### src/rtl/armleocpu_tlb_ctrl_if.sv
// Command/response and per-way bus between the MMU/fetch logic, the TLB controller and its ways.
// The slave modport is the controller's view; the master modport is the surrounding logic's view.
interface armleocpu_tlb_ctrl_if #(
   parameter int WAYS   = 2,
   parameter int PHYS_W = 22,
   parameter int CNT_W  = 16
);
   logic                     cmd_ready;
   logic                     cmd_resolve;
   logic                     cmd_write;
   logic                     cmd_invalidate;
   logic [19:0]              cmd_vaddr;
   logic                     cmd_enable;
   logic [7:0]               cmd_accesstag;
   logic [PHYS_W-1:0]        cmd_phys;

   logic                     resp_valid;
   logic                     resp_miss;
   logic                     resp_multihit;
   logic [7:0]               resp_accesstag;
   logic [PHYS_W-1:0]        resp_phys;

   logic [WAYS-1:0]          way_resolve;
   logic [WAYS-1:0]          way_write;
   logic [WAYS-1:0]          way_invalidate;
   logic [19:0]              way_vaddr;
   logic                     way_enable;
   logic [19:0]              way_vaddr_w;
   logic [7:0]               way_accesstag_w;
   logic [PHYS_W-1:0]        way_phys_w;
   logic [WAYS-1:0]          way_done;
   logic [WAYS-1:0]          way_miss;
   logic [8*WAYS-1:0]        way_accesstag_r;
   logic [PHYS_W*WAYS-1:0]   way_phys_r;

   logic [CNT_W-1:0]         hit_count;
   logic [CNT_W-1:0]         miss_count;

   modport slave (
      input  cmd_resolve, cmd_write, cmd_invalidate, cmd_vaddr, cmd_enable,
             cmd_accesstag, cmd_phys,
             way_done, way_miss, way_accesstag_r, way_phys_r,
      output cmd_ready, resp_valid, resp_miss, resp_multihit, resp_accesstag, resp_phys,
             way_resolve, way_write, way_invalidate, way_vaddr, way_enable,
             way_vaddr_w, way_accesstag_w, way_phys_w, hit_count, miss_count
   );

   modport master (
      output cmd_resolve, cmd_write, cmd_invalidate, cmd_vaddr, cmd_enable,
             cmd_accesstag, cmd_phys,
             way_done, way_miss, way_accesstag_r, way_phys_r,
      input  cmd_ready, resp_valid, resp_miss, resp_multihit, resp_accesstag, resp_phys,
             way_resolve, way_write, way_invalidate, way_vaddr, way_enable,
             way_vaddr_w, way_accesstag_w, way_phys_w, hit_count, miss_count
   );
endinterface

### src/rtl/armleocpu_tlb_ctrl.sv
// TLB way sequencer: broadcasts resolve/refill/invalidate to all ways, merges the per-way
// results into one response, picks refill victims round-robin and counts hits and misses.
module armleocpu_tlb_ctrl #(
   parameter int WAYS   = 2,
   parameter int PHYS_W = 22,
   parameter int CNT_W  = 16
) (
   input  logic                   clk,
   input  logic                   rst_n,
   armleocpu_tlb_ctrl_if.slave    ctrl_bus
);
   localparam int WAYS_W = (WAYS > 1) ? $clog2(WAYS) : 1;

   typedef enum logic [1:0] {ST_IDLE, ST_ISSUE, ST_WAIT} state_t;
   typedef enum logic [1:0] {OP_NONE, OP_INV, OP_WRITE, OP_RESOLVE} op_t;

   state_t              state_q, state_d;
   op_t                 op_q, op_d;
   logic [WAYS_W-1:0]   victim_q, victim_d;
   logic [WAYS-1:0]     way_resolve_q, way_resolve_d;
   logic [WAYS-1:0]     way_write_q, way_write_d;
   logic [WAYS-1:0]     way_inv_q, way_inv_d;
   logic [19:0]         way_vaddr_q, way_vaddr_d;
   logic                way_enable_q, way_enable_d;
   logic [19:0]         vaddr_w_q, vaddr_w_d;
   logic [7:0]          tag_w_q, tag_w_d;
   logic [PHYS_W-1:0]   phys_w_q, phys_w_d;
   logic                resp_valid_q, resp_valid_d;
   logic                resp_miss_q, resp_miss_d;
   logic                resp_multi_q, resp_multi_d;
   logic [7:0]          resp_tag_q, resp_tag_d;
   logic [PHYS_W-1:0]   resp_phys_q, resp_phys_d;
   logic [CNT_W-1:0]    hit_cnt_q, hit_cnt_d;
   logic [CNT_W-1:0]    miss_cnt_q, miss_cnt_d;

   // Merge of the per-way results; a way that has not finished forces a miss.
   logic [WAYS-1:0]     hit;
   logic [WAYS_W:0]     n_hits;
   logic [7:0]          sel_tag;
   logic [PHYS_W-1:0]   sel_phys;
   logic                merged_miss;
   logic                merged_multi;

   always_comb begin
      hit      = ctrl_bus.way_done & ~ctrl_bus.way_miss;
      n_hits   = '0;
      sel_tag  = '0;
      sel_phys = '0;
      for (int i = WAYS - 1; i >= 0; i--) begin
         n_hits = n_hits + (WAYS_W + 1)'(hit[i]);
         if (hit[i]) begin
            sel_tag  = ctrl_bus.way_accesstag_r[8*i +: 8];
            sel_phys = ctrl_bus.way_phys_r[PHYS_W*i +: PHYS_W];
         end
      end
      merged_miss  = ~(&ctrl_bus.way_done) | ~(|hit);
      merged_multi = way_enable_q & (n_hits > (WAYS_W + 1)'(1));
   end

   always_comb begin
      state_d       = state_q;
      op_d          = op_q;
      victim_d      = victim_q;
      way_resolve_d = '0;
      way_write_d   = '0;
      way_inv_d     = '0;
      way_vaddr_d   = way_vaddr_q;
      way_enable_d  = way_enable_q;
      vaddr_w_d     = vaddr_w_q;
      tag_w_d       = tag_w_q;
      phys_w_d      = phys_w_q;
      resp_valid_d  = 1'b0;
      resp_miss_d   = resp_miss_q;
      resp_multi_d  = resp_multi_q;
      resp_tag_d    = resp_tag_q;
      resp_phys_d   = resp_phys_q;
      hit_cnt_d     = hit_cnt_q;
      miss_cnt_d    = miss_cnt_q;
      case (state_q)
         ST_IDLE: begin
            if (ctrl_bus.cmd_invalidate) begin
               op_d      = OP_INV;
               way_inv_d = '1;
               state_d   = ST_ISSUE;
            end else if (ctrl_bus.cmd_write) begin
               op_d        = OP_WRITE;
               way_write_d = WAYS'(1) << victim_q;
               vaddr_w_d   = ctrl_bus.cmd_vaddr;
               tag_w_d     = ctrl_bus.cmd_accesstag;
               phys_w_d    = ctrl_bus.cmd_phys;
               state_d     = ST_ISSUE;
            end else if (ctrl_bus.cmd_resolve) begin
               op_d          = OP_RESOLVE;
               way_resolve_d = '1;
               way_vaddr_d   = ctrl_bus.cmd_vaddr;
               way_enable_d  = ctrl_bus.cmd_enable;
               state_d       = ST_ISSUE;
            end
         end
         ST_ISSUE: begin
            state_d = ST_IDLE;
            case (op_q)
               OP_INV:     victim_d = '0;
               // Victim advances even for an invalid refill entry.
               OP_WRITE:   victim_d = (victim_q == WAYS_W'(WAYS - 1)) ? '0 : victim_q + 1'b1;
               OP_RESOLVE: state_d  = ST_WAIT;
               default:    state_d  = ST_IDLE;
            endcase
         end
         ST_WAIT: begin
            resp_valid_d = 1'b1;
            resp_miss_d  = merged_miss;
            resp_multi_d = merged_multi;
            resp_tag_d   = merged_miss ? 8'h00 : sel_tag;
            resp_phys_d  = merged_miss ? '0 : sel_phys;
            if (merged_miss) begin
               if (miss_cnt_q != '1) miss_cnt_d = miss_cnt_q + 1'b1;
            end else begin
               if (hit_cnt_q != '1) hit_cnt_d = hit_cnt_q + 1'b1;
            end
            state_d = ST_IDLE;
         end
         default: state_d = ST_IDLE;
      endcase
   end

   always_ff @(posedge clk or negedge rst_n) begin
      if (!rst_n) begin
         state_q       <= ST_IDLE;
         op_q          <= OP_NONE;
         victim_q      <= '0;
         way_resolve_q <= '0;
         way_write_q   <= '0;
         way_inv_q     <= '0;
         way_vaddr_q   <= '0;
         way_enable_q  <= 1'b0;
         vaddr_w_q     <= '0;
         tag_w_q       <= '0;
         phys_w_q      <= '0;
         resp_valid_q  <= 1'b0;
         resp_miss_q   <= 1'b0;
         resp_multi_q  <= 1'b0;
         resp_tag_q    <= '0;
         resp_phys_q   <= '0;
         hit_cnt_q     <= '0;
         miss_cnt_q    <= '0;
      end else begin
         state_q       <= state_d;
         op_q          <= op_d;
         victim_q      <= victim_d;
         way_resolve_q <= way_resolve_d;
         way_write_q   <= way_write_d;
         way_inv_q     <= way_inv_d;
         way_vaddr_q   <= way_vaddr_d;
         way_enable_q  <= way_enable_d;
         vaddr_w_q     <= vaddr_w_d;
         tag_w_q       <= tag_w_d;
         phys_w_q      <= phys_w_d;
         resp_valid_q  <= resp_valid_d;
         resp_miss_q   <= resp_miss_d;
         resp_multi_q  <= resp_multi_d;
         resp_tag_q    <= resp_tag_d;
         resp_phys_q   <= resp_phys_d;
         hit_cnt_q     <= hit_cnt_d;
         miss_cnt_q    <= miss_cnt_d;
      end
   end

   assign ctrl_bus.cmd_ready       = (state_q == ST_IDLE);
   assign ctrl_bus.resp_valid      = resp_valid_q;
   assign ctrl_bus.resp_miss       = resp_miss_q;
   assign ctrl_bus.resp_multihit   = resp_multi_q;
   assign ctrl_bus.resp_accesstag  = resp_tag_q;
   assign ctrl_bus.resp_phys       = resp_phys_q;
   assign ctrl_bus.way_resolve     = way_resolve_q;
   assign ctrl_bus.way_write       = way_write_q;
   assign ctrl_bus.way_invalidate  = way_inv_q;
   assign ctrl_bus.way_vaddr       = way_vaddr_q;
   assign ctrl_bus.way_enable      = way_enable_q;
   assign ctrl_bus.way_vaddr_w     = vaddr_w_q;
   assign ctrl_bus.way_accesstag_w = tag_w_q;
   assign ctrl_bus.way_phys_w      = phys_w_q;
   assign ctrl_bus.hit_count       = hit_cnt_q;
   assign ctrl_bus.miss_count      = miss_cnt_q;
endmodule

### src/flat_wrapper.sv
// flat-port wrapper written by rule: the top's interface ports become plain ports
module armleocpu_tlb_ctrl_flat 
#(
   parameter int WAYS   = 2,
   parameter int PHYS_W = 22,
   parameter int CNT_W  = 16
)
  (clk, rst_n, ctrl_bus_cmd_resolve, ctrl_bus_cmd_write, ctrl_bus_cmd_invalidate, ctrl_bus_cmd_vaddr, ctrl_bus_cmd_enable, ctrl_bus_cmd_accesstag, ctrl_bus_cmd_phys, ctrl_bus_way_done, ctrl_bus_way_miss, ctrl_bus_way_accesstag_r, ctrl_bus_way_phys_r, ctrl_bus_cmd_ready, ctrl_bus_resp_valid, ctrl_bus_resp_miss, ctrl_bus_resp_multihit, ctrl_bus_resp_accesstag, ctrl_bus_resp_phys, ctrl_bus_way_resolve, ctrl_bus_way_write, ctrl_bus_way_invalidate, ctrl_bus_way_vaddr, ctrl_bus_way_enable, ctrl_bus_way_vaddr_w, ctrl_bus_way_accesstag_w, ctrl_bus_way_phys_w, ctrl_bus_hit_count, ctrl_bus_miss_count);
  armleocpu_tlb_ctrl_if #(.WAYS(WAYS), .PHYS_W(PHYS_W), .CNT_W(CNT_W)) ctrl_bus_i ();
  input  logic clk;
  input  logic rst_n;
  input wire logic [$bits(ctrl_bus_i.cmd_resolve)-1:0] ctrl_bus_cmd_resolve;
  input wire logic [$bits(ctrl_bus_i.cmd_write)-1:0] ctrl_bus_cmd_write;
  input wire logic [$bits(ctrl_bus_i.cmd_invalidate)-1:0] ctrl_bus_cmd_invalidate;
  input wire logic [$bits(ctrl_bus_i.cmd_vaddr)-1:0] ctrl_bus_cmd_vaddr;
  input wire logic [$bits(ctrl_bus_i.cmd_enable)-1:0] ctrl_bus_cmd_enable;
  input wire logic [$bits(ctrl_bus_i.cmd_accesstag)-1:0] ctrl_bus_cmd_accesstag;
  input wire logic [$bits(ctrl_bus_i.cmd_phys)-1:0] ctrl_bus_cmd_phys;
  input wire logic [$bits(ctrl_bus_i.way_done)-1:0] ctrl_bus_way_done;
  input wire logic [$bits(ctrl_bus_i.way_miss)-1:0] ctrl_bus_way_miss;
  input wire logic [$bits(ctrl_bus_i.way_accesstag_r)-1:0] ctrl_bus_way_accesstag_r;
  input wire logic [$bits(ctrl_bus_i.way_phys_r)-1:0] ctrl_bus_way_phys_r;
  output wire logic [$bits(ctrl_bus_i.cmd_ready)-1:0] ctrl_bus_cmd_ready;
  output wire logic [$bits(ctrl_bus_i.resp_valid)-1:0] ctrl_bus_resp_valid;
  output wire logic [$bits(ctrl_bus_i.resp_miss)-1:0] ctrl_bus_resp_miss;
  output wire logic [$bits(ctrl_bus_i.resp_multihit)-1:0] ctrl_bus_resp_multihit;
  output wire logic [$bits(ctrl_bus_i.resp_accesstag)-1:0] ctrl_bus_resp_accesstag;
  output wire logic [$bits(ctrl_bus_i.resp_phys)-1:0] ctrl_bus_resp_phys;
  output wire logic [$bits(ctrl_bus_i.way_resolve)-1:0] ctrl_bus_way_resolve;
  output wire logic [$bits(ctrl_bus_i.way_write)-1:0] ctrl_bus_way_write;
  output wire logic [$bits(ctrl_bus_i.way_invalidate)-1:0] ctrl_bus_way_invalidate;
  output wire logic [$bits(ctrl_bus_i.way_vaddr)-1:0] ctrl_bus_way_vaddr;
  output wire logic [$bits(ctrl_bus_i.way_enable)-1:0] ctrl_bus_way_enable;
  output wire logic [$bits(ctrl_bus_i.way_vaddr_w)-1:0] ctrl_bus_way_vaddr_w;
  output wire logic [$bits(ctrl_bus_i.way_accesstag_w)-1:0] ctrl_bus_way_accesstag_w;
  output wire logic [$bits(ctrl_bus_i.way_phys_w)-1:0] ctrl_bus_way_phys_w;
  output wire logic [$bits(ctrl_bus_i.hit_count)-1:0] ctrl_bus_hit_count;
  output wire logic [$bits(ctrl_bus_i.miss_count)-1:0] ctrl_bus_miss_count;
  assign ctrl_bus_i.cmd_resolve = ctrl_bus_cmd_resolve;
  assign ctrl_bus_i.cmd_write = ctrl_bus_cmd_write;
  assign ctrl_bus_i.cmd_invalidate = ctrl_bus_cmd_invalidate;
  assign ctrl_bus_i.cmd_vaddr = ctrl_bus_cmd_vaddr;
  assign ctrl_bus_i.cmd_enable = ctrl_bus_cmd_enable;
  assign ctrl_bus_i.cmd_accesstag = ctrl_bus_cmd_accesstag;
  assign ctrl_bus_i.cmd_phys = ctrl_bus_cmd_phys;
  assign ctrl_bus_i.way_done = ctrl_bus_way_done;
  assign ctrl_bus_i.way_miss = ctrl_bus_way_miss;
  assign ctrl_bus_i.way_accesstag_r = ctrl_bus_way_accesstag_r;
  assign ctrl_bus_i.way_phys_r = ctrl_bus_way_phys_r;
  assign ctrl_bus_cmd_ready = ctrl_bus_i.cmd_ready;
  assign ctrl_bus_resp_valid = ctrl_bus_i.resp_valid;
  assign ctrl_bus_resp_miss = ctrl_bus_i.resp_miss;
  assign ctrl_bus_resp_multihit = ctrl_bus_i.resp_multihit;
  assign ctrl_bus_resp_accesstag = ctrl_bus_i.resp_accesstag;
  assign ctrl_bus_resp_phys = ctrl_bus_i.resp_phys;
  assign ctrl_bus_way_resolve = ctrl_bus_i.way_resolve;
  assign ctrl_bus_way_write = ctrl_bus_i.way_write;
  assign ctrl_bus_way_invalidate = ctrl_bus_i.way_invalidate;
  assign ctrl_bus_way_vaddr = ctrl_bus_i.way_vaddr;
  assign ctrl_bus_way_enable = ctrl_bus_i.way_enable;
  assign ctrl_bus_way_vaddr_w = ctrl_bus_i.way_vaddr_w;
  assign ctrl_bus_way_accesstag_w = ctrl_bus_i.way_accesstag_w;
  assign ctrl_bus_way_phys_w = ctrl_bus_i.way_phys_w;
  assign ctrl_bus_hit_count = ctrl_bus_i.hit_count;
  assign ctrl_bus_miss_count = ctrl_bus_i.miss_count;
  armleocpu_tlb_ctrl #(.WAYS(WAYS), .PHYS_W(PHYS_W), .CNT_W(CNT_W)) u_core (.clk(clk), .rst_n(rst_n), .ctrl_bus(ctrl_bus_i));
endmodule
### config.mk
export PLATFORM = ihp-sg13g2
export DESIGN_NAME = armleocpu_tlb_ctrl_flat
export DESIGN_NICKNAME = d
export VERILOG_FILES = /design/src/rtl/armleocpu_tlb_ctrl_if.sv /design/src/rtl/armleocpu_tlb_ctrl.sv /design/src/flat_wrapper.sv
export SDC_FILE = /design/constraint.sdc
export NUM_CORES = 1
export LEC_CHECK = 0
export ABC_AREA = 1
export CAP_MARGIN = 10
export CORE_UTILIZATION = 55
export DETAILED_ROUTE_END_ITERATION = 6
export DONT_BUFFER_PORTS = 1
export HOLD_SLACK_MARGIN = 0.1
export PLACE_DENSITY = 0.77
export SLEW_MARGIN = 15
export SYNTH_ARGS = -nofsm -noshare
export SYNTH_HDL_FRONTEND = slang
export SYNTH_SLANG_ARGS = --single-unit
export TNS_END_PERCENT = 10
### constraint.sdc
create_clock -name clk -period 1.45 [get_ports clk]
set_input_delay 0.0725 -clock clk [delete_from_list [all_inputs] [get_ports clk]]
set_output_delay 0.0725 -clock clk [all_outputs]
set_load 0.1 [all_outputs]
### ihp-sg13g2_excerpts/config.mk
# Excerpt of ihp-sg13g2/config.mk
# A value set with ?= is a default, which the design's own settings replace.
export DONT_USE_CELLS += \
sg13g2_lgcp_1 \
sg13g2_sighold \
sg13g2_slgcp_1 \
sg13g2_dfrbp_2
export IO_PLACER_V ?= Metal2
export IO_PLACER_H ?= Metal3
export CORE_MARGIN ?= 17.5
export PLACE_DENSITY ?= 0.65
export MIN_ROUTING_LAYER    ?= Metal2
export MAX_ROUTING_LAYER    ?= Metal5
### ihp-sg13g2_excerpts/tech.lef
# Excerpt of ihp-sg13g2/lef/sg13g2_tech.lef
LAYER Metal1
  TYPE ROUTING ;
  DIRECTION HORIZONTAL ;
  PITCH 0.42 ;
  WIDTH 0.16 ;
END Metal1
LAYER Metal2
  TYPE ROUTING ;
  DIRECTION VERTICAL ;
  PITCH 0.48 ;
  WIDTH 0.20 ;
END Metal2
LAYER Metal3
  TYPE ROUTING ;
  DIRECTION HORIZONTAL ;
  PITCH 0.42 ;
  WIDTH 0.20 ;
END Metal3
LAYER Metal4
  TYPE ROUTING ;
  DIRECTION VERTICAL ;
  PITCH 0.48 ;
  WIDTH 0.20 ;
END Metal4
LAYER Metal5
  TYPE ROUTING ;
  DIRECTION HORIZONTAL ;
  PITCH 0.42 ;
  WIDTH 0.20 ;
END Metal5
# Excerpt of ihp-sg13g2/lef/sg13g2_stdcell.lef
SITE CoreSite
  CLASS CORE ;
  SIZE 0.48 BY 3.78 ;
END CoreSite
### ihp-sg13g2_excerpts/setRC.tcl
# Excerpt of ihp-sg13g2/setRC.tcl
# kohm/um and pF/um, for estimates until the routed wires are extracted.
set_layer_rc -layer Metal2 -resistance 2.53519E-03 -capacitance 1.69121E-04
set_layer_rc -layer Metal3 -resistance 1.54329E-03 -capacitance 1.82832E-04
set_layer_rc -layer Metal4 -resistance 6.31424E-04 -capacitance 1.66454E-04
set_layer_rc -layer Metal5 -resistance 6.84051E-04 -capacitance 8.57431E-05
set_wire_rc -signal -resistance 2.07259E-03 -capacitance 1.73072E-04
set_wire_rc -clock -resistance 2.48603E-03 -capacitance 1.44812E-04
### ihp-sg13g2_excerpts/cells.lib
/* An excerpt, not the whole library; the values are those that the flow read. It holds, for a
   selection of cell families, the type with the most total area after synthesis of the first run.
   Some cells of the worst setup path after layout of the first run are included. Some of that
   path's arcs have their delay table, in full. The other tables are samples, cut to their first
   index points. Other cells, attributes and tables are omitted. */
/* ihp-sg13g2/lib/sg13g2_stdcell_typ_1p20V_25C.lib */
library (sg13g2_stdcell_typ_1p20V_25C) {
  delay_model : table_lookup;
  capacitive_load_unit (1,pf);
  leakage_power_unit : "1pW";
  time_unit : "1ns";
  voltage_unit : "1V";
  nom_temperature : 25;
  nom_voltage : 1.2;
  operating_conditions (sg13g2_stdcell_typ_1p20V_25C) {
    process : 1;
    temperature : 25;
    voltage : 1.2;
  }
  lu_table_template (TIMING_DELAY_7x7ds1) {
    variable_1 : input_net_transition;
    variable_2 : total_output_net_capacitance;
  }
  power_lut_template (passive_POWER_7x1ds1) {
    variable_1 : input_transition_time;
  }
  cell (sg13g2_dfrbpq_1) {
    area : 48.9888;
    cell_leakage_power : 510.516;
    pin (Q) {
      direction : "output";
      function : "IQ";
      max_capacitance : 0.3;
    }
    pin (CLK) {
      direction : "input";
      capacitance : 0.00276968;
      internal_power () {
        rise_power (passive_POWER_7x1ds1) {
          index_1 ("0.0186, 0.0966");
          values ( \
            "0.0110468, 0.0106605" \
          );
        }
      }
    }
    pin (D) {
      direction : "input";
      capacitance : 0.00141962;
    }
    pin (RESET_B) {
      direction : "input";
      capacitance : 0.00508666;
    }
    ff (IQ,IQN) {
      clear : "RESET_B'";
      clocked_on : "CLK";
      next_state : "D";
    }
  }
  cell (sg13g2_mux2_1) {
    area : 18.144;
    cell_leakage_power : 246.339;
    pin (X) {
      direction : "output";
      function : "(!S*A0)+(S*A1)";
      max_capacitance : 0.3;
    }
    pin (A0) {
      direction : "input";
      capacitance : 0.00278055;
    }
    pin (A1) {
      direction : "input";
      capacitance : 0.00288461;
    }
    pin (S) {
      direction : "input";
      capacitance : 0.00505031;
    }
  }
  cell (sg13g2_nand2_1) {
    area : 7.2576;
    cell_leakage_power : 81.2456;
    pin (Y) {
      direction : "output";
      function : "!(A*B)";
      max_capacitance : 0.3;
    }
    pin (A) {
      direction : "input";
      capacitance : 0.00288593;
    }
    pin (B) {
      direction : "input";
      capacitance : 0.00297812;
    }
  }
  cell (sg13g2_nand3_1) {
    area : 9.072;
    pin (Y) {
      direction : "output";
      function : "!(A*B*C)";
      max_capacitance : 0.3;
      timing () {
        related_pin : "A";
        timing_sense : negative_unate;
        timing_type : combinational;
        cell_fall (TIMING_DELAY_7x7ds1) {
          index_1 ("0.0186, 0.0966, 0.174, 0.3294, 0.6408, 1.263, 2.5074");
          index_2 ("0.001, 0.0234, 0.039, 0.0648, 0.108, 0.18, 0.3");
          values ( \
            "0.0439296, 0.180243, 0.273306, 0.426913, 0.684112, 1.11264, 1.82685", \
            "0.0694206, 0.217081, 0.310674, 0.464647, 0.722055, 1.15111, 1.86538", \
            "0.0856332, 0.252329, 0.347774, 0.502035, 0.759518, 1.18809, 1.90242", \
            "0.108146, 0.311207, 0.416124, 0.575859, 0.834069, 1.2623, 1.97746", \
            "0.140848, 0.401689, 0.527262, 0.708536, 0.98259, 1.41476, 2.12781", \
            "0.187646, 0.531913, 0.692326, 0.915855, 1.23504, 1.70455, 2.43509", \
            "0.254861, 0.712685, 0.926169, 1.21319, 1.61689, 2.17871, 2.99382" \
          );
        }
      }
    }
    pin (A) {
      direction : "input";
      capacitance : 0.00287977;
    }
    pin (B) {
      direction : "input";
      capacitance : 0.00300949;
    }
    pin (C) {
      direction : "input";
      capacitance : 0.00297917;
    }
  }
  cell (sg13g2_nor3_2) {
    area : 16.3296;
    pin (Y) {
      direction : "output";
      function : "!(A+B+C)";
      max_capacitance : 0.6;
      timing () {
        related_pin : "C";
        timing_sense : negative_unate;
        timing_type : combinational;
        cell_rise (TIMING_DELAY_7x7ds1) {
          index_1 ("0.0186, 0.0966, 0.174, 0.3294, 0.6408, 1.263, 2.5074");
          index_2 ("0.001, 0.0468, 0.078, 0.1296, 0.216, 0.36, 0.6");
          values ( \
            "0.0462979, 0.253526, 0.390759, 0.617562, 0.997037, 1.62928, 2.68308", \
            "0.0695274, 0.282839, 0.420789, 0.648393, 1.02916, 1.66096, 2.71514", \
            "0.0837911, 0.313448, 0.451341, 0.678827, 1.05892, 1.69223, 2.74592", \
            "0.103388, 0.372808, 0.514885, 0.74282, 1.1224, 1.75539, 2.80949", \
            "0.131708, 0.469908, 0.631673, 0.872589, 1.25616, 1.88833, 2.94145", \
            "0.171893, 0.606864, 0.806901, 1.08925, 1.50625, 2.1514, 3.20189", \
            "0.229713, 0.794729, 1.05377, 1.40776, 1.91268, 2.63493, 3.73142" \
          );
        }
      }
    }
    pin (A) {
      direction : "input";
      capacitance : 0.00575969;
    }
    pin (B) {
      direction : "input";
      capacitance : 0.0057518;
    }
    pin (C) {
      direction : "input";
      capacitance : 0.00557185;
    }
  }
  cell (sg13g2_o21ai_1) {
    area : 9.072;
    cell_leakage_power : 126.64;
    pin (Y) {
      direction : "output";
      function : "!((A1+A2)*B1)";
      max_capacitance : 0.3;
    }
    pin (A1) {
      direction : "input";
      capacitance : 0.00337155;
    }
    pin (A2) {
      direction : "input";
      capacitance : 0.0033406;
    }
    pin (B1) {
      direction : "input";
      capacitance : 0.00320963;
    }
  }
}
[Word-level counts from Yosys, hierarchy flattened]
Index checks and enable logic that the tools add are counted.
Word-level totals
  register bits after elaboration: 147
  input bits: 120
  output and inout port bits: 143
  word-level logic and storage cells: 78
Operators by class
  $add $sub $neg: 4
  magnitude comparators: 1
  equal/unequal tests: 8
  shift-type cells: 1
  multiplexer cells: 26
  bitwise operators: 9
  reduce and logical (&&, ||, !) cells: 11
Operators by type and width (number)
  2-to-1 mux 22 bit: 3
  adder 16 x 1 -> 16 bit (second input constant): 2
  2-to-1 mux 2 bit: 16
  inequality test 16 bit (second input constant): 2
  2-to-1 mux 8 bit: 3
  AND reduction 3 bit: 3
  == test 2 bit (second input constant): 3
  AND reduction 2 bit: 3
  NOT 1 bit: 5
  == test 2 x 1 -> 1 bit (second input constant): 2
  inequality test 4 bit (second input constant): 1
  one-hot mux 2 bit (2 select lines): 1
  AND reduction 4 bit: 1
  nonzero test 3 bit: 1
  adder 1 x 1 -> 2 bit: 1
  AND 2 bit: 1
  greater-than comparator 2 x 1 -> 1 bit (second input constant): 1
  zero test 2 bit: 1
  2-to-1 mux 1 bit: 2
  NOT 2 bit: 1
  one-hot mux 1 bit (2 select lines): 1
  nonzero test 2 bit: 1
  OR reduction 2 bit: 1
  << shifter 1 x 1 -> 2 bit (first input constant): 1
  3 further kinds: 3

[Logic depth before layout (Yosys ltp)]
Gate-level depths: netlist of the first run.
  word-level depth: 7
  depth in mapped cells: 12
  gate-level depth less buffers: 11

[Least setup slack after synthesis of the first run]
Ideal clock, no wire load.
  path type: register -> register
  from: register u_core.hit_cnt_q[0] (netlist: u_core.ctrl_bus.hit_count[0])
  to: register u_core.hit_cnt_q[4] (netlist: u_core.ctrl_bus.hit_count[4])
  setup time: 119 ps
  arrival: 1893 ps
  data required time: 1331 ps
  path slack: -561 ps
  cell stages (with the launch flop): 13
  path buffers: 2
  clock period less this slack: 2011 ps
  cells stage by stage: dfrbpq_1 -> nand2_2 -> nor3_2 -> nand4_1 -> nor3_2 -> nand3_1 -> nor3_2 -> nand3_1 -> buf_4 -> nand2_2 -> buf_8 -> nand2_2 -> nand2_2
Between the ends
  longest elaborated chain between the ends: 2
  elaborated cells between the ends (all ways): 3
  classes of those cells: add/sub (1); eq/ne (1); reduce/logical (1)
RTL lines
  from (decl): line armleocpu_tlb_ctrl.sv:33  | logic [CNT_W-1:0] hit_cnt_q, hit_cnt_d;
  from (signal assigned): line armleocpu_tlb_ctrl.sv:164  | hit_cnt_q <= hit_cnt_d;
  branches (longest 2 deep; another with adder 16 x 1 -> 16 bit)
Parallel ways; which one is timed is not known.
A chain may end at the register's enable or synchronous reset.

[Worst setup path after layout of the first run]
  from: register u_core.miss_cnt_q[0] (netlist: u_core.ctrl_bus.miss_count[0])
  to: register u_core.miss_cnt_q[9] (netlist: u_core.ctrl_bus.miss_count[9])
Between the ends
  longest elaborated chain between the ends: 2
  elaborated cells between the ends (all ways): 3
  classes of those cells: add/sub (1); eq/ne (1); reduce/logical (1)
RTL lines
  from (decl): line armleocpu_tlb_ctrl.sv:34  | logic [CNT_W-1:0] miss_cnt_q, miss_cnt_d;
  from (signal assigned): line armleocpu_tlb_ctrl.sv:165  | miss_cnt_q <= miss_cnt_d;
  branches (longest 2 deep; another with adder 16 x 1 -> 16 bit)
Parallel ways; which one is timed is not known.

[Cells and area after synthesis of the first run, for the excerpt's cell types]
Cells by type
  dfrbpq_1: number 145, total area 7103.4 sq um
  o21ai_1: number 108, total area 979.8 sq um
  nand2_1: number 112, total area 812.9 sq um
  mux2_1: number 31, total area 562.5 sq um
  nand3_1: number 36, total area 326.6 sq um
  nor3_2: number 6, total area 98.0 sq um
  types not in the excerpt (13): number 225, total area 1936.0 sq um
  total: number 663, total area 11819.0 sq um

[Worst setup path after layout of the first run, arc by arc]
With extracted wires. A load is pins plus wire; the timer also models wire resistance, so a delay can differ from the table's value at that load.
Launch
  path type: register -> register
  clock arrival at the launching flip-flop: 0.3661 ns
Arc by arc
  dfrbpq_2: timing arc CLK->Q, edge in and out rise->rise, input wire delay 0.0000 ns, input transition 0.0262 ns, fanout 2, load capacitance 0.0152 pF, arc delay 0.1934 ns, arrival at the output 0.5595 ns
  nand2_2: timing arc B->Y, edge in and out rise->fall, input wire delay 0.0003 ns, input transition 0.0440 ns, fanout 2, load capacitance 0.0173 pF, arc delay 0.0781 ns, arrival at the output 0.6379 ns
  nor3_2: timing arc C->Y, edge in and out fall->rise, input wire delay 0.0003 ns, input transition 0.0640 ns, fanout 2, load capacitance 0.0074 pF, arc delay 0.0895 ns, arrival at the output 0.7277 ns
  nand4_1: timing arc A->Y, edge in and out rise->fall, input wire delay 0.0000 ns, input transition 0.0869 ns, fanout 2, load capacitance 0.0116 pF, arc delay 0.1676 ns, arrival at the output 0.8954 ns
  nor3_2: timing arc C->Y, edge in and out fall->rise, input wire delay 0.0001 ns, input transition 0.1617 ns, fanout 2, load capacitance 0.0096 pF, arc delay 0.1244 ns, arrival at the output 1.0199 ns
  nand3_1: timing arc A->Y, edge in and out rise->fall, input wire delay 0.0001 ns, input transition 0.1126 ns, fanout 2, load capacitance 0.0134 pF, arc delay 0.1568 ns, arrival at the output 1.1768 ns
  nor3_2: timing arc C->Y, edge in and out fall->rise, input wire delay 0.0001 ns, input transition 0.1398 ns, fanout 2, load capacitance 0.0085 pF, arc delay 0.1139 ns, arrival at the output 1.2908 ns
  nand3_1: timing arc A->Y, edge in and out rise->fall, input wire delay 0.0001 ns, input transition 0.1036 ns, fanout 2, load capacitance 0.0078 pF, arc delay 0.1164 ns, arrival at the output 1.4073 ns
  buf_1: timing arc A->X, edge in and out fall->fall, input wire delay 0.0001 ns, input transition 0.0964 ns, fanout 1, load capacitance 0.0071 pF, arc delay 0.1007 ns, arrival at the output 1.5081 ns
  nand2_2: timing arc A->Y, edge in and out fall->rise, input wire delay 0.0001 ns, input transition 0.0330 ns, fanout 3, load capacitance 0.0240 pF, arc delay 0.0593 ns, arrival at the output 1.5675 ns
  buf_8: timing arc A->X, edge in and out rise->rise, input wire delay 0.0002 ns, input transition 0.0750 ns, fanout 8, load capacitance 0.0637 pF, arc delay 0.1077 ns, arrival at the output 1.6753 ns
  nand2_2: timing arc A->Y, edge in and out rise->fall, input wire delay 0.0011 ns, input transition 0.0452 ns, fanout 1, load capacitance 0.0104 pF, arc delay 0.0570 ns, arrival at the output 1.7334 ns
  nand2_2: timing arc A->Y, edge in and out fall->rise, input wire delay 0.0002 ns, input transition 0.0914 ns, fanout 1, load capacitance 0.0062 pF, arc delay 0.0479 ns, arrival at the output 1.7815 ns
End of the path
  arrival: 1.7815 ns
  data required time: 1.6937 ns
  path slack: -0.0879 ns

==> results of run 1 <==
## area by class of cell
class | instances | area share [%]
Inverter | 55 | 1.77
Clock inverter | 15 | 0.483
Clock buffer | 49 | 8.89
Multi-Input combinational cell | 421 | 24.2
Sequential cell | 145 | 42.1
Timing Repair Buffer | 347 | 22.6
## per-layer routing
layer	up-vias	wire, µm	share of wire [%]	GRT usage [%]
Metal5	-	36	0.11	0
Metal4	6	3200	9.5	2.53
Metal3	421	11900	35	16.4
Metal2	3056	18600	55	38.2
Metal1	3019	-	-	-
## worst max path at each step
stage                                                    from                                   endpoint  slack (ps)  cells past startpoint
floorplan            u_core.ctrl_bus.hit_count[0]$_DFFE_PN0P_   u_core.ctrl_bus.hit_count[4]$_DFFE_PN0P_        -370                     12
global placement    u_core.ctrl_bus.miss_count[1]$_DFFE_PN0P_  u_core.ctrl_bus.miss_count[7]$_DFFE_PN0P_          30                     11
detailed placement  u_core.ctrl_bus.miss_count[1]$_DFFE_PN0P_  u_core.ctrl_bus.miss_count[4]$_DFFE_PN0P_         -80                     11
CTS                 u_core.ctrl_bus.miss_count[0]$_DFFE_PN0P_  u_core.ctrl_bus.miss_count[9]$_DFFE_PN0P_         -50                     12
global route         u_core.ctrl_bus.hit_count[0]$_DFFE_PN0P_  u_core.ctrl_bus.hit_count[14]$_DFFE_PN0P_        -220                     12
finish              u_core.ctrl_bus.miss_count[0]$_DFFE_PN0P_  u_core.ctrl_bus.miss_count[9]$_DFFE_PN0P_         -90                     12
## state kept, by name (all words and copies together), names as in the netlist, 2 cells and up
register	flops
u_core.ctrl_bus.resp_phys	22
u_core.ctrl_bus.way_phys_w	22
u_core.ctrl_bus.way_vaddr	20
u_core.ctrl_bus.way_vaddr_w	20
u_core.ctrl_bus.hit_count	16
u_core.ctrl_bus.miss_count	16
u_core.ctrl_bus.resp_accesstag	8
u_core.ctrl_bus.way_accesstag_w	8
u_core.ctrl_bus.way_write	2
u_core.op_q	2
u_core.state_q	2
## stage by stage
step                util [%]  instances
floorplan                  -        663
global placement        62.3        829
detailed placement      62.3        829
CTS                     80.3       1029
global route            80.7       1032
finish                  80.7       1032
## layout by cell type, fill, tap and decap left out, types with 6 or more instances in the layout
cell type	netlist	layout
o21ai_1	108	108
nor2_1	23	21
buf_1	35	196
nor2b_1	12	12
dfrbpq_2	0	8
nand3_1	36	36
buf_8	2	37
dlygate4sd3_1	0	128
a21oi_1	40	40
xor2_1	6	6
buf_16	0	16
xnor2_1	8	8
buf_2	1	12
dfrbpq_1	145	137
nand2_2	35	47
mux2_1	31	31
nor3_2	6	6
buf_4	4	7
inv_1	55	70
nand2_1	112	100
## cell families (layout without fill, tap and decap cells)
family,after synthesis,in the layout,synth area share (%)
buf+inv,97,466,5.65
flops,145,145,60.1
mux,31,31,4.76
simple gates,227,227,16.3
compound gates,149,149,11.5
xor+xnor,14,14,1.72
## where the power goes
group	switching (mW)	internal [mW]	total [mW]
combinational	6.57	1.39	7.96
clock	1.47	3.30	4.77
sequential	0.629	7.56	8.19
total	8.67	12.3	20.9
## critical path, delay by kind of cell (launching register included)
kind                   cells  cell delay [ps]
and+or+nand+nor           10             1020
DFF                        1              190
buffers and inverters      2              210
## repair_timing
action,4_1_cts,5_1_grt
pin swaps,6,10
endpoints found under the hold margin,253,145
setup buffers,8,3
gates resized for setup,9,15
endpoints found under the setup margin,15,44
==> qor.txt, run 1 <==
clk buf depth: 3
Max Cap Viol: 0
Worst Path Required: 1690 ps
Die W: 182 µm
final worst-path cycle share: 106%
initial antenna violation count: 0
Worst Reg2Reg Path Length in Cells: 12
WL/cell: 32.7 µm
Post-synth top flop: dfrbpq_1
diode count: 0
Initial Utilization: 56.4%
endpoints failing hold: 145
dpl cell area: 13100 µm²
area occupied by multi-input gates: 4100 µm²
Cell Chain, Critical Path: nand2_2, nor3_2, nand4_1, nor3_2, nand3_1, nor3_2, nand3_1, buf_1, nand2_2, buf_8, nand2_2, nand2_2
Max Freq: 0.650 GHz
Global Route Usage Sum: 13.5%
average cell area after synthesis: 17.8 µm²
Ys Warns: 1
register bit count reported by yosys: 145
via/cell ratio: 6.30
Detailed Route Iter0 Violations: 663
PwrDens: 1240 nW/µm²
area delta synth->final: 43.2%
Pwr Total: 20.9 mW
Synth top cells by count: 145 x dfrbpq_1, 112 x nand2_1, 108 x o21ai_1
Post-Syn Area: 11800 µm²
final RePlAce weighted congestion: 0.603
reg2reg start: u_core.ctrl_bus.miss_count[0]$_DFFE_PN0P_
Die ar.: 33000 µm²
slowest library cell on the worst path: dfrbpq_2
# clock sinks: 145
worst slew pin tran: 544 ps
number of global-route vias before repair: 6377
fill count: 679
most frequent cell after synthesis: dfrbpq_1
storage element area: 7120 µm²
Peak VDD IR: 19900 µV
die height: 182 µm
Final WS setup: -87.9 ps
P_leak: 434 nW
startpoint types: register
register area share after synthesis: 60.1%
pre-CTS setup slack: -83.5 ps
Well Taps: 0
Critical Path AT: 1780 ps
first-pass GRT wire length: 50100 µm
outcome: complete, but fails checks
Crit Path Class: register to register
max-fanout violation count: 1
I/O pin count: 263
distinct cell type count of the synthesized netlist: 19
via count: 6502
worst hold slack: -188 ps
Clock Tree Root: buf_8
r2r setup slk: -90 ps
Skew-Pair Late Insertion Delay: 370 ps
Period minus WS final: 1540 ps
CP max stage delay: 190 ps
Worst R2R End: u_core.ctrl_bus.miss_count[9]$_DFFE_PN0P_
CP max FO: 8
row count: 38
final setup TNS: -1740 ps
CTS tree: done
RSZ-0062 raised after global routing: true
# nets final: 1139
clock slew at reported path FFs: 30 ps
final setup vio count: 31
number of CTS-inserted buffers: 49
CTS Hold Bufs: 128
total grt overflow: 0
Synth top area share: 60.1%
Detail Route Antenna Nets: 0
WL final: 33800 µm
Max Slew Vio Count: 0
DRC: 0
Core Box Area: 21000 µm²
share of post-route cells with drive strength above 1: 13.1%
CP most frequent cell: nand2_2
H-tree Lvls: 5
fin area: 16900 µm²
Slew Limit Headroom: 78.3%
synth top area cells: dfrbpq_1 60%, o21ai_1 8.3%, nand2_1 6.9%
first drt pass iteration count: 5
DP HPWL: 20000 µm
failing checks: negative hold slack, max-fanout violations, negative setup slack
Worst Skew: 5.21 ps
largest net degree at the start of global routing: 146
CP Capture Type: register
biggest area consumer among synthesized cells: dfrbpq_1
Gate Count Post-Synth: 663
Hold Path Class: input port to async pin
Mapped Nets: 783
port bufs: 0
Note: power is estimated with default switching activity, not from simulation.
==> inputs of run 2 (changes only) <==
--- a/config.mk
+++ b/config.mk
@@ -7,11 +7,12 @@
 export LEC_CHECK = 0
 export ABC_AREA = 1
 export CAP_MARGIN = 10
-export CORE_UTILIZATION = 55
+export CORE_UTILIZATION = 60
 export DETAILED_ROUTE_END_ITERATION = 6
 export DONT_BUFFER_PORTS = 1
 export HOLD_SLACK_MARGIN = 0.1
-export PLACE_DENSITY = 0.77
+export PLACE_DENSITY = 0.8
+export SKIP_CTS_REPAIR_TIMING = 1
 export SLEW_MARGIN = 15
 export SYNTH_ARGS = -nofsm -noshare
 export SYNTH_HDL_FRONTEND = slang
==> constraint.sdc (replaced) <==
create_clock -name clk -period 1.79 [get_ports clk]
set_input_delay 0.0895 -clock clk [delete_from_list [all_inputs] [get_ports clk]]
set_output_delay 0.0895 -clock clk [all_outputs]
set_load 0.1 [all_outputs]
==> qor.txt, run 2 (synthesis results as in run 1) <==
dpl cell area: 12200 µm² (-7.0%)
die height: 175 µm (-3.4%)
endpoints failing hold: 145 (unchanged)
Max Freq: 0.555 GHz (-15%)
RSZ-0062 raised after global routing: true
initial antenna violation count: 0 (unchanged)
clk buf depth: 3 (unchanged)
most common cell after layout, fill and taps aside: dfrbpq_1
row count: 36 (-5.3%)
Initial Utilization: 62.2% (+5.8 points)
final RePlAce weighted congestion: 0.612 (+1.4%)
Pwr Total: 16.6 mW (-21%)
final worst-path cycle share: 101% (-5.4 points)
via count: 6070 (-6.6%)
highest-count cells in the layout ignoring fill and taps: 137 x dfrbpq_1, 123 x dlygate4sd3_1, 112 x nand2_1
startpoint types: register
Worst Path Required: 2030 ps (+340 ps)
Clock Tree Root: buf_8
Critical Path AT: 2050 ps (+270 ps)
via/cell ratio: 6.61 (+4.8%)
share of post-route cells with drive strength above 1: 12.0% (-1.1 points)
Slew Limit Headroom: 79.2% (+0.87 points)
total grt overflow: 0 (unchanged)
Detailed Route Iter0 Violations: 656 (-1.1%)
worst hold slack: -157 ps (+31.0 ps)
Final WS setup: -12.4 ps (+75.5 ps)
largest net degree at the start of global routing: 146 (unchanged)
Global Route Usage Sum: 10.5% (-3.1 points)
failing checks: negative hold slack, max-fanout violations, negative setup slack
CP max FO: 7 (-1)
WL final: 31600 µm (-6.5%)
Worst Skew: 5.12 ps (-0.0947 ps)
Period minus WS final: 1800 ps (+265 ps)
CP Capture Type: register
post-layout util: 83.8% (+3.1 points)
Max Cap Viol: 0 (unchanged)
Hold Path Class: input port to async pin
Skew-Pair Late Insertion Delay: 360 ps (about the same)
CP startpoint: u_core.state_q[1]$_DFFE_PN0P_
area occupied by multi-input gates: 4050 µm² (-1.2%)
WL/cell: 34.4 µm (+5.0%)
Well Taps: 0 (unchanged)
PwrDens: 1040 nW/µm² (-16%)
fin area: 15900 µm² (-5.9%)
first-pass GRT wire length: 36700 µm (-27%)
storage element area: 7120 µm² (unchanged)
number of CTS-inserted buffers: 49 (unchanged)
Die W: 175 µm (-3.4%)
outcome: complete, but fails checks
first drt pass iteration count: 4 (-1)
area delta synth->final: 34.8%
Peak VDD IR: 14300 µV (-28%)
# nets final: 1025 (-10%)
reg2reg start: u_core.state_q[1]$_DFFE_PN0P_
DP HPWL: 18900 µm (-5.4%)
Max Slew Vio Count: 0 (unchanged)
H-tree Lvls: 5 (unchanged)
CTS tree: done
worst slew pin tran: 522 ps (-21.9 ps)
Crit Path Class: register to register
P_leak: 360 nW (-17%)
# clock sinks: 145 (unchanged)
DRC: 0 (unchanged)
Detail Route Antenna Nets: 0 (unchanged)
port bufs: 0 (unchanged)
final setup vio count: 2 (-94%)
fill count: 580 (-15%)
I/O pin count: 263 (unchanged)
number of global-route vias before repair: 5030 (-21%)
max-fanout violation count: 1 (unchanged)
diode count: 0 (unchanged)
Die ar.: 30700 µm² (-6.8%)
clock slew at reported path FFs: 30 ps (about the same)
Core Box Area: 19000 µm² (-9.3%)
## run 2: cell types whose count changed in the layout (fill, tap and decap cells not counted)
| cell | delta |
|---|---|
| nor2_1 | +2 |
| nor2_2 | -2 |
| nand2_1 | +12 |
| nand2_2 | -12 |
| dlygate4sd3_1 | -5 |
| buf_1 | -97 |
| buf_8 | -2 |
| buf_2 | -4 |
| buf_4 | -5 |
## run 2: final timing paths
kind	endpoint	slack, ps	cells after the start
worst max-delay path	u_core.ctrl_bus.resp_phys[17]$_DFFE_PN0P_	-10	9
worst min-delay path	u_core.ctrl_bus.way_vaddr[16]$_DFFE_PN0P_	-160	0
worst max register to register	u_core.ctrl_bus.resp_phys[17]$_DFFE_PN0P_	-10	9
worst min register to register	u_core.ctrl_bus.way_write[0]$_DFF_PN0_	250	1
max in group asynchronous	u_core.ctrl_bus.miss_count[4]$_DFFE_PN0P_	1820	0
min in group clk	u_core.ctrl_bus.resp_phys[16]$_DFFE_PN0P_	160	4
## run 2: where the power goes
group | switching, mW | internal (mW) | total [mW]
registers | 4.44 | 6.13 | 10.6
logic | 1.23 | 0.908 | 2.14
clock network | 1.19 | 2.68 | 3.87
total | 6.86 | 9.72 | 16.6
## run 2: critical path, stage by stage (launching register included)
cell	delay, ps
dfrbpq_1	180
inv_1	40
nor2_1	90
inv_1	80
nor2_1	270
buf_1	220
buf_1	190
o21ai_1	80
o21ai_1	130
dlygate4sd3_1	410
## run 2: layer usage
metal / wire length (µm) / track usage, % / vias up
Metal4: 2560 / 0.323 / 4
Metal5: 26 / 0 / -
Metal3: 11500 / 15.4 / 366
Metal2: 17500 / 27.5 / 2909
Metal1: - / - / 2791
## run 2: area by class of cell
cell class              count  area share, %
inverters                  55           1.88
clock buffers              50           9.49
multi-input cells         421           25.4
flip-flops and latches    145           44.7
repair buffers            233           18.0
clock inverters            15          0.513
## run 2: through the flow
step | TNS (ps) | std cells | setup WS, ps
after floorplan | -587 | 663 | -34.6
final | -13.2 | 919 | -12.4
after CTS | -416 | 779 | -75.7
after global placement | 0 | 714 | 88.1
after global routing | -2280 | 919 | -160
after detailed placement | -260 | 714 | -49.4
==> inputs of run 3 (changes only) <==
--- a/config.mk
+++ b/config.mk
@@ -7,11 +7,12 @@
 export LEC_CHECK = 0
 export ABC_AREA = 1
 export CAP_MARGIN = 10
-export CORE_UTILIZATION = 60
+export CORE_UTILIZATION = 55
+export CTS_CLUSTER_DIAMETER = 150
 export DETAILED_ROUTE_END_ITERATION = 6
 export DONT_BUFFER_PORTS = 1
 export HOLD_SLACK_MARGIN = 0.1
-export PLACE_DENSITY = 0.8
+export PLACE_DENSITY = 0.74
 export SKIP_CTS_REPAIR_TIMING = 1
 export SLEW_MARGIN = 15
 export SYNTH_ARGS = -nofsm -noshare
==> qor.txt, run 3 (synthesis results as in run 1) <==
Max Freq: 0.570 GHz (+2.7%)
worst slew pin tran: 536 ps (+13.4 ps)
CP max stage delay: 180 ps (-230 ps)
Final WS setup: 35.3 ps (+47.6 ps)
final setup TNS: 0 ps (+13.2 ps)
first-pass GRT wire length: 37600 µm (+2.7%)
Worst Path Required: 2040 ps (about the same)
Crit Path Class: register to register
initial antenna violation count: 0 (unchanged)
Max Slew Vio Count: 0 (unchanged)
CP Capture Type: register
number of global-route vias before repair: 5087 (+1.1%)
most common cell after layout, fill and taps aside: dfrbpq_1
largest net degree at the start of global routing: 146 (unchanged)
CP max FO: 3 (-4)
I/O pin count: 263 (unchanged)
Clock Tree Root: buf_8
failing checks: negative hold slack, max-fanout violations
Max Cap Viol: 0 (unchanged)
area delta synth->final: 34.6% (about the same)
Die W: 182 µm (+3.6%)
# clock sinks: 145 (unchanged)
Die ar.: 33000 µm² (+7.2%)
clock slew at reported path FFs: 30 ps (about the same)
crit path buf inv count: 10 (+5)
share of post-route cells with drive strength above 1: 12.4% (+0.46 points)
diode count: 0 (unchanged)
pre-CTS setup slack: 82.8 ps (+132 ps)
# nets final: 1024 (-0.098%)
final setup vio count: 0 (-2)
Finished Layout Cells: 917 (-0.22%)
max-fanout violation count: 1 (unchanged)
final worst-path cycle share: 98.0% (-2.7 points)
post-layout util: 75.9% (-7.9 points)
row count: 38 (+5.6%)
Period minus WS final: 1750 ps (-47.6 ps)
DP HPWL: 19000 µm (+0.51%)
Critical Path AT: 2000 ps (-50 ps)
WL final: 30600 µm (-3.1%)
highest-count cells in the layout ignoring fill and taps: 137 x dfrbpq_1, 125 x dlygate4sd3_1, 112 x nand2_1
fill count: 756 (+30%)
Detail Route Antenna Nets: 0 (unchanged)
die height: 182 µm (+3.6%)
via/cell ratio: 6.56 (-0.64%)
Cell Chain, Critical Path: nand2_2, nor3_2, nand4_1, buf_1, buf_1, buf_1, buf_1, buf_1, buf_1, buf_1, buf_1, buf_1, buf_1, o21ai_1, nor2b_1, nand3_1, nand2_2
DRC: 0 (unchanged)
Well Taps: 0 (unchanged)
total grt overflow: 0 (unchanged)
Peak VDD IR: 12800 µV (-11%)
startpoint types: register
outcome: complete, but fails checks
Global Route Usage Sum: 10.1% (-0.37 points)
storage element area: 7120 µm² (unchanged)
slowest library cell on the worst path: dfrbpq_2
Detailed Route Iter0 Violations: 585 (-11%)
Initial Utilization: 56.4% (-5.8 points)
Pwr Total: 16.4 mW (-1.2%)
delay-heaviest family, CP: buffers and inverters
worst hold slack: -170 ps (-12.8 ps)
H-tree Lvls: 5 (unchanged)
area occupied by multi-input gates: 4050 µm² (unchanged)
Placed Cells incl. Taps: 714 (unchanged)
first drt pass iteration count: 5 (+1)
RSZ-0062 raised after global routing: true
CP most frequent cell: buf_1
port bufs: 0 (unchanged)
Worst Skew: 3.60 ps (-1.52 ps)
P_leak: 478 nW (+33%)
clk buf depth: 3 (unchanged)
Skew-Pair Late Insertion Delay: 370 ps (about the same)
Hold Path Class: input port to async pin
number of CTS-inserted buffers: 49 (unchanged)
WL/cell: 33.4 µm (-2.9%)
endpoints failing hold: 145 (unchanged)
via count: 6018 (-0.86%)
final RePlAce weighted congestion: 0.577 (-5.7%)
PwrDens: 1030 nW/µm² (-1.1%)
Core Box Area: 21000 µm² (+10%)
Slew Limit Headroom: 78.6% (-0.54 points)
CTS tree: done
-- run 3: area by class of cell --
| cell class | count | area share (%) |
|---|---|---|
| clock inverters | 15 | 0.513 |
| repair buffers | 232 | 18.0 |
| multi-input cells | 421 | 25.4 |
| inverters | 55 | 1.88 |
| flip-flops and latches | 145 | 44.7 |
| clock buffers | 49 | 9.45 |
-- run 3: metal layers --
metal	global-route usage, %	wire length (µm)
Metal5	0	29
Metal4	0.218	1950
Metal3	15.2	11600
Metal2	26.3	17000
-- run 3: worst paths after layout --
path                       cells after the start                                startpoint                                     endpoint  slack (ps)
min in group clk                               4                      ctrl_bus_way_done[0]    u_core.ctrl_bus.hit_count[14]$_DFFE_PN0P_         140
max                                           17  u_core.ctrl_bus.hit_count[0]$_DFFE_PN0P_     u_core.ctrl_bus.hit_count[8]$_DFFE_PN0P_          40
min                                            0                                     rst_n   u_core.ctrl_bus.way_phys_w[21]$_DFFE_PN0P_        -170
max in group asynchronous                      0                                     rst_n  u_core.ctrl_bus.way_invalidate[0]$_DFF_PN0_        1840
min reg2reg                                    1               u_core.victim_q$_DFFE_PN0P_       u_core.ctrl_bus.way_write[0]$_DFF_PN0_         260
max reg2reg                                   17  u_core.ctrl_bus.hit_count[0]$_DFFE_PN0P_     u_core.ctrl_bus.hit_count[8]$_DFFE_PN0P_          40
-- run 3: metrics by stage --
step | instance area [µm²] | hold WS [ps]
after global placement | 12200 | 205
after global routing | 15900 | -180
after detailed placement | 12200 | 214
after floorplan | 11800 | 187
after CTS | 13800 | -173
final | 15900 | -170
-- run 3: power breakdown --
group | internal [mW] | switching (mW) | total [mW]
Clock | 2.67 | 1.18 | 3.86
Sequential | 6.13 | 4.45 | 10.6
Combinational | 0.790 | 1.15 | 1.94
